## config.mk

```make
export PLATFORM = asap7
export DESIGN_NAME = gpu_cmd_dma
export DESIGN_NICKNAME = d
export VERILOG_FILES = /design/src/rtl/gpu_cmd_dma.sv
export SDC_FILE = /design/constraint.sdc
export NUM_CORES = 1
export LEC_CHECK = 0
export BUFFER_PORTS_ARGS = -buffer_cell BUFx2_ASAP7_75t_R
export CAP_MARGIN = 20
export CORE_MARGIN = 1
export CORE_UTILIZATION = 30
export CORNER = WC
export CTS_BUF_LIST = BUFx4_ASAP7_75t_R
export DETAILED_ROUTE_END_ITERATION = 8
export SYNTH_ARGS = -nofsm -noshare
export SYNTH_HDL_FRONTEND = slang
export SYNTH_SLANG_ARGS = --single-unit
```

## constraint.sdc

```tcl
# times in ps, capacitances in fF
create_clock -name clk -period 719 [get_ports clk]
set_input_delay 143.8 -clock clk [delete_from_list [all_inputs] [get_ports clk]]
set_output_delay 143.8 -clock clk [all_outputs]
set_load 1 [all_outputs]
```

## src/rtl/gpu_cmd_dma.sv

```systemverilog
// rtl/gpu_cmd_dma.sv - command-list DMA from SDRAM into the GPU core command port
// Fetches two-word entries over a pipelined read master and replays each as one command write.
module gpu_cmd_dma #(
  parameter int FIFO_DEPTH = 16,
  parameter int CNT_WIDTH  = 16
) (
  input  logic        clk,
  input  logic        rst,
  input  logic [1:0]  slave_address,
  input  logic        slave_read_en,
  input  logic        slave_write_en,
  input  logic [31:0] slave_write_data,
  output logic [31:0] slave_read_data,
  output logic        slave_wait_request,
  output logic [31:0] rd_address,
  output logic        rd_read,
  input  logic [31:0] rd_read_data,
  input  logic        rd_read_data_valid,
  input  logic        rd_wait_request,
  output logic [7:0]  cmd_address,
  output logic        cmd_write,
  output logic [31:0] cmd_write_data,
  input  logic        cmd_wait_request,
  output logic        irq
);
  localparam int PW = $clog2(FIFO_DEPTH);
  localparam int UW = PW + 1;

  typedef enum logic {S_EMPTY, S_HOLD} state_t;

  state_t               r_state, w_state_next;
  logic [31:0]          r_base, r_ptr;
  logic [CNT_WIDTH-1:0] r_count, r_remaining;
  logic [CNT_WIDTH:0]   r_words_left;
  logic [UW-1:0]        r_outstanding, r_used;
  logic [PW-1:0]        r_wr_ptr, r_rd_ptr;
  logic [31:0]          r_mem [FIFO_DEPTH];
  logic                 r_busy, r_irq;
  logic [7:0]           r_cmd_address;
  logic [31:0]          r_cmd_data;

  logic        w_ctrl_wr, w_start, w_ack, w_rd_fire, w_push, w_cmd_accept, w_load, w_done;
  logic [UW:0] w_credit;
  logic [31:0] w_word0, w_word1;
  logic        w_unused;

  assign w_ctrl_wr    = slave_write_en && (slave_address == 2'd2);
  assign w_start      = w_ctrl_wr && slave_write_data[0] && !r_busy;
  assign w_ack        = w_ctrl_wr && slave_write_data[1];
  assign w_rd_fire    = rd_read && !rd_wait_request;
  // Returns with nothing outstanding are stale (e.g. issued before a reset) and are dropped.
  assign w_push       = rd_read_data_valid && (r_outstanding != '0);
  assign w_cmd_accept = cmd_write && !cmd_wait_request;
  assign w_done       = r_busy && (r_words_left == '0) &&
                        ((r_remaining == '0) || ((r_remaining == CNT_WIDTH'(1)) && w_cmd_accept));

  assign w_credit = (UW+1)'(r_used) + (UW+1)'(r_outstanding);
  assign rd_read  = (r_words_left != '0) && (w_credit < (UW+1)'(FIFO_DEPTH));

  assign rd_address         = r_ptr;
  assign cmd_write          = (r_state == S_HOLD);
  assign cmd_address        = r_cmd_address;
  assign cmd_write_data     = r_cmd_data;
  assign irq                = r_irq;
  assign slave_wait_request = 1'b0;

  assign w_word0  = r_mem[r_rd_ptr];
  assign w_word1  = r_mem[r_rd_ptr + PW'(1)];
  assign w_unused = ^{slave_read_en, w_word0[31:8]};

  always_comb begin
    slave_read_data = '0;
    case (slave_address)
      2'd0:    slave_read_data = r_base;
      2'd1:    slave_read_data = 32'(r_count);
      2'd2:    slave_read_data = {30'd0, r_irq, r_busy};
      default: slave_read_data = 32'(r_remaining);
    endcase
  end

  always_ff @(posedge clk) begin
    if (rst) begin
      r_base        <= '0;
      r_count       <= '0;
      r_ptr         <= '0;
      r_words_left  <= '0;
      r_remaining   <= '0;
      r_busy        <= 1'b0;
      r_irq         <= 1'b0;
      r_outstanding <= '0;
      r_used        <= '0;
      r_wr_ptr      <= '0;
      r_rd_ptr      <= '0;
    end else begin
      if (slave_write_en && (slave_address == 2'd0)) r_base <= {slave_write_data[31:2], 2'b00};
      if (slave_write_en && (slave_address == 2'd1)) r_count <= slave_write_data[CNT_WIDTH-1:0];
      if (w_start) begin
        r_ptr        <= r_base;
        r_words_left <= {r_count, 1'b0};
        r_remaining  <= r_count;
        r_busy       <= 1'b1;
      end else begin
        if (w_rd_fire) begin
          r_ptr        <= r_ptr + 32'd4;
          r_words_left <= r_words_left - (CNT_WIDTH+1)'(1);
        end
        if (w_cmd_accept) r_remaining <= r_remaining - CNT_WIDTH'(1);
        if (w_done) r_busy <= 1'b0;
      end
      if (w_done) r_irq <= 1'b1;
      else if (w_ack) r_irq <= 1'b0;
      r_outstanding <= r_outstanding + UW'(w_rd_fire) - UW'(w_push);
      r_used        <= r_used + UW'(w_push) - (w_load ? UW'(2) : UW'(0));
      if (w_push) r_wr_ptr <= r_wr_ptr + PW'(1);
      if (w_load) r_rd_ptr <= r_rd_ptr + PW'(2);
    end
  end

  always_ff @(posedge clk) begin
    if (w_push) r_mem[r_wr_ptr] <= rd_read_data;
  end

  always_ff @(posedge clk) begin
    if (rst) begin
      r_state       <= S_EMPTY;
      r_cmd_address <= '0;
      r_cmd_data    <= '0;
    end else begin
      r_state <= w_state_next;
      if (w_load) begin
        r_cmd_address <= w_word0[7:0];
        r_cmd_data    <= w_word1;
      end
    end
  end

  // An accepted entry is replaced in the same cycle when a full entry is already buffered.
  always_comb begin
    w_state_next = r_state;
    w_load       = 1'b0;
    case (r_state)
      S_EMPTY: begin
        if (r_used >= UW'(2)) begin
          w_load       = 1'b1;
          w_state_next = S_HOLD;
        end
      end
      default: begin
        if (!cmd_wait_request) begin
          if (r_used >= UW'(2)) w_load = 1'b1;
          else w_state_next = S_EMPTY;
        end
      end
    endcase
  end
endmodule

```

==> flow_metrics.py, run 1 <==
metrics = {
    "run_status": {
        "outcome": "complete, no violations",
    },
    "sta": {
        "slew_headroom": 0.2477,
        "post-route-period-util": 0.9505,
        "period_needed_ps": 683.4,
        "setup_tns_ps": 0,
        "timing.final.ws_setup_ps": 35.57,
        "fmax_mhz": 1463,
        "setup_violations": 0,
        "hold_viol_final": 0,
        "rsz0062_at_grt": "false",
        "whs_ps": 28.84,
        "slew_violations": 0,
        "finalClockSkew_ps": 18.10,
        "tightestPinTransition_ps": 240.7,
    },
    "hold_path": {
        "hold_class": "input pin to flip-flop",
        "hp-start": "rd_read_data[17]",
    },
    "routing": {
        "drtAntennaViolNets": 0,
        "vias": 23248,
        "drc": 0,
        "via_per_inst": 7.297,
        "wl_per_cell_um": 2.476,
        "dr.pass1.iters": 4,
        "routed_wl_um": 7890,
        "drt_iter0_markers": 516,
    },
    "worst_setup_path": {
        "crit_type": "flip-flop to output port",
        "crit_start": "r_words_left[0]",
        "cp_top_family": "simple AND/OR/NAND/NOR gates",
        "path_cells": "AND3x1, BUFx2, AND3x1, AOI21x1, BUFx2",
        "cp_num_buf_inv": 2,
        "worstSetupStartpointType": "flip-flop",
        "cp_max_fo": 8,
        "crit_required_ps": 575,
        "arrival_ps": 540,
        "critPathCaptureType": "output port",
        "max_stage_delay_ps": 107,
        "slowest_stage": "DFFHQNx1",
        "r2r-start": "r_words_left[4]",
    },
    "placement": {
        "place_hpwl_um": 5008,
        "portBuffers": 176,
        "post-place-ws_ps": 85.72,
        "gp_congestion": 0.5418,
    },
    "global_route": {
        "track_usage": 0.07158,
        "overflow": 0,
        "grt_pass1_vias": 20454,
        "grt_max_degree": 83,
        "grt_first_pass_wirelength_um": 11790,
    },
    "yosys": {
        "synth_top_cells_by_area": "DFFHQNx1, OA211x2, AO21x1, NOR2x1, NAND2x1",
        "netlist_area_um2": 346.4,
        "ys_warn_count": 1,
        "synth-simple-area-share": 0.2357,
        "synth_comb_area_leader": "compound AO/OA/AOI/OAI gates",
        "synth_area_leader_cell": "DFFHQNx1",
        "syn_area_per_cell_um2": 0.1237,
        "synth_fa_ha_area_frac": 0.0005893,
        "postSynthCellCount": 2800,
        "ys_seq_area_frac": 0.4117,
        "synth-compound-area-share": 0.2390,
        "synth.most_common_cell": "DFFHQNx1",
        "synth_xor_area_frac": 0.01259,
        "yosys-top-cells-count": "DFFHQNx1, AO21x1, NOR2x1, NAND2x1, BUFx2",
        "async_flop_share": 0,
        "synth_top_area_share": 0.4117,
        "ys_types": 44,
        "yosys_most_used_dff": "DFFHQNx1",
        "ys_ff_latch": 489,
    },
    "layout": {
        "fin_nets": 2887,
        "antenna_cells": 0,
        "multi_input_area_um2": 169.0,
        "drive_above_1_share": 0.2979,
        "ff_latch_area_um2": 142.7,
        "area_growth_pct": 5.686,
        "fillers": 5425,
    },
    "run": {
        "cap_violations": 0,
    },
    "die": {
        "core_um2": 1145,
        "rows": 125,
        "die_w_um": 35.98,
        "ios": 181,
        "die_y_um": 35.98,
        "initial_core_util": 0.3026,
        "dieArea_um2": 1294,
    },
    "power_and_ir_drop": {
        "powerDensity_nw_per_um2": 6332,
        "vdd.ir_drop.worst_mv": 2.084,
        "p_leak_uw": 4.349,
    },
    "clock_network": {
        "cts_hold_buf": 0,
        "tritoncts": "done",
        "numCtsBuffers": 88,
        "cts_resized": 0,
        "postCtsSetupBuffers": 0,
        "clockBufferDepth": 3,
        "clock_sinks": 489,
        "clk_pin_slew_ps": 26,
        "clock_latency_ps": 164,
        "cts_root_buf": "BUFx4",
        "htreeDepth": 3,
    },
}
[worst reg2reg max path: stages, from the launching register on]
cell	delay, ps
DFFHQNx1	107
AND5x1	86
AND4x1	73
AO21x1	43
OA21x2	44
NOR2x1	25
OR2x2	40
FAx1	45
INVx1	30
OR3x1	48
AO21x1	32
OA21x2	28
NOR2x1	15
[where the power goes]
group | total, µW | internal [µW] | leakage, µW | switching [µW]
Clock | 494 | 259 | 0.233 | 235
Sequential | 921 | 830 | 1.50 | 89.6
Combinational | 902 | 468 | 2.61 | 431
[metal layers]
| layer | wire [µm] | vias to the layer above | track usage |
|---|---|---|---|
| M4 | 672 | 201 | 0.02451 |
| M2 | 3399 | 12725 | 0.1724 |
| M6 | 0 | 0 | 0 |
| M7 | 0 | - | 0 |
| M5 | 312 | 0 | 0.02041 |
| M3 | 3505 | 967 | 0.1338 |
| M1 | - | 9355 | - |
[metrics by stage]
stage	std cells	utilization	area [µm²]	total power (µW)
floorplan	2802	-	346.5	1743
global placement	3036	0.3069	351.3	1849
detailed placement	3036	0.3069	351.3	1851
CTS	3186	0.3199	366.1	2336
global route	3186	0.3199	366.1	2412
finish	3186	0.3199	366.1	2318
[final cells by class]
cell class,instances,share of cell area
repair buffers,232,0.05086
flip-flops and latches,489,0.3897
inverters,266,0.03202
clock inverters,19,0.003983
clock buffers,131,0.03652
well taps,313,0.02493
tie cells,3,0.0003584
multi-input cells,1733,0.4616
[placed cells by master (no fill, tap or decap), drive strengths merged, types with 2 or more instances in the layout]
cell type,Yosys,layout
DFFHQN,489,489
BUF,311,363
AO21,344,344
NOR2,318,318
NAND2,295,295
INV,266,284
OA211,262,262
OR3,132,132
OA21,97,97
AND3,42,42
AND2,37,37
OAI22,26,26
AND4,25,25
OR2,24,24
AOI21,21,21
XNOR2,19,19
OR4,16,16
AND5,14,14
OAI21,12,12
XOR2,8,8
OR5,8,8
AO32,5,5
AO221,5,5
OA22,4,4
OA33,4,4
AO31,3,3
TIELO,1,3
AO22,2,2
NOR3,2,2
OA222,2,2
[flip-flops by register name, summed over array words and instances (netlist names), 4 cells and up]
signal and cells:
r_remaining 16, r_wr_ptr 4, rd_address 30, r_used 5
r_count 16, cmd_write_data 32, cmd_address 8, r_mem 320
r_outstanding 5, r_base 30, r_words_left 17
[kinds of logic after synthesis]
logic type,after synthesis
fa+ha+maj,1
compound gates,791
simple gates,914
flops,489
buf+inv,577
xor+xnor,27
other cells,1
[worst paths after layout]
path	to	slack, ps	depth (start not counted)
worst max-delay path	rd_read	36	5
worst min-delay path	r_mem[9][17]	29	2
worst max register to register	r_outstanding[4]	76	12
worst min register to register	rd_address[13]	85	1
(Power assumes the default switching activity.)
==> inputs of run 2 (changes only) <==
--- a/config.mk
+++ b/config.mk
@@ -8,7 +8,7 @@
 export BUFFER_PORTS_ARGS = -buffer_cell BUFx2_ASAP7_75t_R
 export CAP_MARGIN = 20
 export CORE_MARGIN = 1
-export CORE_UTILIZATION = 30
+export CORE_UTILIZATION = 45
 export CORNER = WC
 export CTS_BUF_LIST = BUFx4_ASAP7_75t_R
 export DETAILED_ROUTE_END_ITERATION = 8
==> flow_metrics.py, run 2 (synthesis gave the netlist of run 1 again) <==
metrics = {
    "run_status": {
        "outcome": "complete, no violations",
    },
    "power_and_ir_drop": {
        "vdd.ir_drop.worst_mv": 2.294,
        "p_clk_frac": 0.211,
        "swShare": 0.3249,
        "powerDensity_nw_per_um2": 6345,
        "seq_power_share": 0.399,
        "power.net_switching_uw": 748.9,
        "cellInternalPower_uw": 1552,
        "p_comb_frac": 0.389,
        "p_leak_uw": 4.308,
    },
    "sta": {
        "slew_headroom": 0.2626,
        "setup_tns_ps": 0,
        "fmax_mhz": 1465,
        "period_needed_ps": 682.4,
        "tightestPinTransition_ps": 236.0,
        "setup_violations": 0,
        "rsz0062_at_grt": "false",
        "hold_viol_final": 0,
        "finalClockSkew_ps": 13.15,
        "slew_violations": 0,
        "post-route-period-util": 0.9491,
    },
    "clock_network": {
        "clk_pin_slew_ps": 27,
        "clock_sinks": 489,
        "clockBufferDepth": 3,
        "htreeDepth": 3,
        "numCtsBuffers": 90,
        "cts_root_buf": "BUFx4",
        "clock_latency_ps": 160,
        "cts_hold_buf": 0,
        "tritoncts": "done",
    },
    "placement": {
        "place_hpwl_um": 4754,
        "place_area_um2": 348.8,
        "gp_congestion": 0.5619,
        "portBuffers": 176,
        "dp_cells": 2975,
    },
    "global_route": {
        "overflow": 0,
        "gr-usage-m2": 0.2362,
        "grt_pass1_vias": 21478,
        "grtUsagem4": 0.02633,
        "m3_usage": 0.2061,
        "grt_max_degree": 89,
        "grt-busiest-layer": "M2",
        "track_usage": 0.1015,
        "grt_first_pass_wirelength_um": 11630,
    },
    "hold_path": {
        "worstHoldEndpoint": "r_mem[1][19]",
        "hp-start": "rd_read_data[19]",
        "hold_depth": 2,
        "hold_class": "input pin to flip-flop",
    },
    "routing": {
        "m4RoutedLength_um": 627,
        "routed_wl_um": 7635,
        "dr.pass1.iters": 4,
        "drt-m2-wl_um": 3085,
        "drt_iter0_markers": 563,
        "drc": 0,
        "via_per_inst": 7.585,
        "drtAntennaViolNets": 0,
        "wl_per_cell_um": 2.442,
        "vias": 23712,
        "wl_m3_um": 3638,
    },
    "layout": {
        "final_area_um2": 363.3,
        "layout_common_cells": "DFFHQNx1, AO21x1, NOR2x1",
        "top_register": "r_mem",
        "largest_reg_flops": 320,
        "ff_latch_area_um2": 142.7,
        "antenna_cells": 0,
        "fin_nets": 2884,
        "multi_input_area_um2": 169.0,
        "final_common_cell": "DFFHQNx1",
        "layoutNonFillerInstCount": 3126,
        "fillers": 3917,
        "area_growth_pct": 4.870,
        "drive_above_1_share": 0.2976,
    },
    "die": {
        "core_um2": 762.9,
        "initial_core_util": 0.4540,
        "die_w_um": 29.74,
        "rows": 102,
        "ios": 181,
        "dieArea_um2": 884.7,
        "die_y_um": 29.74,
    },
    "worst_setup_path": {
        "r2r-start": "r_words_left[4]",
        "cp_max_fo": 8,
        "cp_num_buf_inv": 2,
        "crit_type": "flip-flop to output port",
        "critPathCaptureType": "output port",
        "slowest_stage": "DFFHQNx1",
        "r2r_cells": 12,
        "cp_top_family": "simple AND/OR/NAND/NOR gates",
        "path_cells": "AND3x1, BUFx2, AND3x1, AOI21x1, BUFx2",
        "max_stage_delay_ps": 109,
        "r2r-end": "r_outstanding[4]",
        "crit_required_ps": 575,
        "arrival_ps": 539,
        "worstSetupStartpointType": "flip-flop",
        "r2r_slack_ps": 64,
    },
    "run": {
        "cap_violations": 0,
    },
}
[run 2: final cells by class]
type,count,share of cell area
repair buffers,227,0.04877
well taps,256,0.02055
multi-input cells,1733,0.4652
inverters,266,0.03227
clock buffers,128,0.03596
tie cells,3,0.0003612
clock inverters,24,0.004094
flip-flops and latches,489,0.3928
[run 2: power by group through the flow]
stage	Combinational, µW	Clock, µW	Sequential (µW)
final	898	487	921
after global routing	945	519	928
after CTS	902	494	921
after detailed placement	899	0	943
after global placement	893	0	941
after floorplan	818	0	925
[run 2: worst max path at each step]
stage	start	endpoint	cells after the start	slack, ps
after floorplan	r_words_left[0]	r_outstanding[4]	15	57
after global routing	r_words_left[0]	rd_read	5	4
final	r_words_left[0]	rd_read	5	37
after CTS	r_words_left[0]	rd_read	5	29
after global placement	r_words_left[4]	r_outstanding[4]	12	77
after detailed placement	r_words_left[4]	r_outstanding[4]	12	81
[run 2: per-stage QoR]
stage	util	setup slack [ps]	hold slack, ps	power (µW)
6_report	0.4762	36.62	32.19	2305
5_1_grt	0.4762	3.765	12.75	2391
4_1_cts	0.4762	28.80	21.40	2317
3_5_place_dp	0.4572	80.71	85.14	1841
3_3_place_gp	0.4572	76.85	84.19	1834
2_1_floorplan	-	57.27	81.69	1743
[run 2: what timing repair did]
item                       4_1_cts  5_1_grt
gates resized for setup          1        0
setup buffers                    0        0
setup endpoints to repair        1        0
[run 2: metal layers]
| layer | up-vias | part of all wire |
|---|---|---|
| M6 | 0 | 0.00026 |
| M3 | 1178 | 0.48 |
| M1 | 9349 | - |
| M2 | 12945 | 0.40 |
| M7 | - | 0 |
| M5 | 5 | 0.037 |
| M4 | 235 | 0.082 |
==> inputs of run 3 (changes only) <==
==> constraint.sdc (replaced) <==
# times in ps, capacitances in fF
create_clock -name clk -period 850 [get_ports clk]
set_input_delay 85 -clock clk [delete_from_list [all_inputs] [get_ports clk]]
set_output_delay 85 -clock clk [all_outputs]
set_load 1 [all_outputs]
==> flow_metrics.py, run 3 (synthesis gave the netlist of run 1 again) <==
metrics = {
    "run_status": {
        "outcome": "complete, no violations",
    },
    "layout": {
        "top_register": "r_mem",
        "multi_input_area_um2": 169.0,
        "largest_reg_flops": 320,
        "antenna_cells": 0,
        "fin_nets": 2993,
        "fillers": 3973,
        "final_common_cell": "DFFHQNx1",
        "ff_latch_area_um2": 142.7,
        "drive_above_1_share": 0.3247,
        "final_core_util": 0.4877,
        "layout_common_cells": "DFFHQNx1, AO21x1, NOR2x1",
        "area_growth_pct": 7.404,
    },
    "sta": {
        "rsz0062_at_grt": "false",
        "post-route-period-util": 0.8076,
        "setup_violations": 0,
        "fmax_mhz": 1457,
        "finalClockSkew_ps": 14.56,
        "slew_headroom": 0.1595,
        "tightestPinTransition_ps": 268.9,
        "hold_viol_final": 0,
        "setup_tns_ps": 0,
        "slew_violations": 0,
        "period_needed_ps": 686.4,
    },
    "clock_network": {
        "clk_pin_slew_ps": 27,
        "postCtsSetupBuffers": 0,
        "numCtsBuffers": 89,
        "clock_sinks": 489,
        "htreeDepth": 3,
        "cts_root_buf": "BUFx4",
        "clock_latency_ps": 162,
        "tritoncts": "done",
        "clockBufferDepth": 3,
    },
    "die": {
        "rows": 102,
        "dieArea_um2": 884.7,
        "ios": 181,
        "die_w_um": 29.74,
        "initial_core_util": 0.4540,
        "die_y_um": 29.74,
        "core_um2": 762.9,
    },
    "routing": {
        "wl_per_cell_um": 2.373,
        "drc": 0,
        "via_per_inst": 7.453,
        "routed_wl_um": 7695,
        "dr.pass1.iters": 5,
        "vias": 24170,
        "drt_iter0_markers": 545,
        "drtAntennaViolNets": 0,
    },
    "worst_setup_path": {
        "path_cells": "AND5x1, NOR2x1, AND3x1, AND3x1, BUFx5, NOR2x1, AO21x1",
        "crit_type": "flip-flop to flip-flop",
        "cp_top_family": "simple AND/OR/NAND/NOR gates",
        "worstSetupStartpointType": "flip-flop",
        "r2r_slack_ps": 164,
        "r2r-end": "r_mem[3][12]",
        "r2r-start": "r_outstanding[2]",
        "slowest_stage": "AND3x1",
        "r2r_cells": 7,
        "cp_max_fo": 22,
        "max_stage_delay_ps": 138,
        "cp_num_buf_inv": 1,
        "crit_required_ps": 996,
        "arrival_ps": 833,
        "critPathCaptureType": "flip-flop",
    },
    "global_route": {
        "gr-usage-m2": 0.2404,
        "grt_max_degree": 88,
        "grt_first_pass_wirelength_um": 11710,
        "m3_usage": 0.2047,
        "track_usage": 0.1016,
        "overflow": 0,
        "grtUsagem4": 0.02715,
        "grt-busiest-layer": "M2",
        "grt_pass1_vias": 21883,
    },
    "power_and_ir_drop": {
        "vdd.ir_drop.worst_mv": 1.891,
        "powerDensity_nw_per_um2": 5320,
        "p_leak_uw": 4.419,
    },
    "placement": {
        "place_hpwl_um": 4774,
        "portBuffers": 176,
        "gp_congestion": 0.5670,
    },
    "run": {
        "cap_violations": 0,
    },
    "hold_path": {
        "hold_class": "input pin to flip-flop",
        "hold_depth": 3,
        "worstHoldEndpoint": "r_words_left[15]",
        "hp-start": "rst",
    },
}
==> run 3: timing repair <==
| action | in CTS | in global routing |
|---|---|---|
| endpoints found under the hold margin | 375 | 0 |
| resized for setup | 0 | 0 |
| hold buffers | 123 | 0 |
| setup endpoints to repair | 0 | 0 |
==> run 3: report_power, final <==
part / switching (µW) / internal, µW
Clock: 199 / 235
Combinational: 351 / 400
Sequential: 87.7 / 702
Total: 638 / 1340
==> run 3: layout make-up <==
class                      instances  area share
tie                                3   0.0003527
tap                              256     0.02007
timing repair buffer             337     0.06839
clock inverter                    18    0.003253
clock buffer                     141     0.03868
sequential                       489      0.3835
inverter                         266     0.03155
multi-input combinational       1733      0.4542
==> run 3: per-stage QoR <==
stage               area [µm²]  power, µW  cells  setup slack (ps)  hold WS, ps
finish                   372.0       1979   3243             163.6        19.34
global route             372.0       2051   3243             139.9        2.655
detailed placement       347.5       1555   2961             178.8        85.81
floorplan                346.5       1475   2802             188.3        81.69
CTS                      372.0       1987   3243             169.5        8.656
global placement         347.5       1547   2961             184.0        84.81
==> run 3: worst reg2reg max path: stages (launching register included) <==
cell,delay (ps)
DFFHQNx1,118
AND5x1,66
NOR2x1,58
AND3x1,107
AND3x1,139
BUFx5,104
NOR2x1,43
AO21x1,36
==> run 3: layer usage <==
| layer | vias up | wire length [µm] |
|---|---|---|
| M7 | - | 0 |
| M1 | 9576 | - |
| M4 | 218 | 642 |
| M5 | 2 | 243 |
| M2 | 13170 | 3161 |
| M6 | 0 | 1 |
| M3 | 1204 | 3646 |
==> run 3: how the worst max path moves through the flow <==
stage / start / to / slack, ps / cells after the start
CTS: r_outstanding[2] / r_mem[3][12] / 169 / 7
global route: r_outstanding[2] / r_mem[3][12] / 140 / 7
detailed placement: r_outstanding[2] / r_mem[3][21] / 179 / 7
finish: r_outstanding[2] / r_mem[3][12] / 164 / 7
floorplan: r_words_left[0] / r_outstanding[4] / 188 / 15
global placement: r_outstanding[2] / r_mem[3][16] / 184 / 7
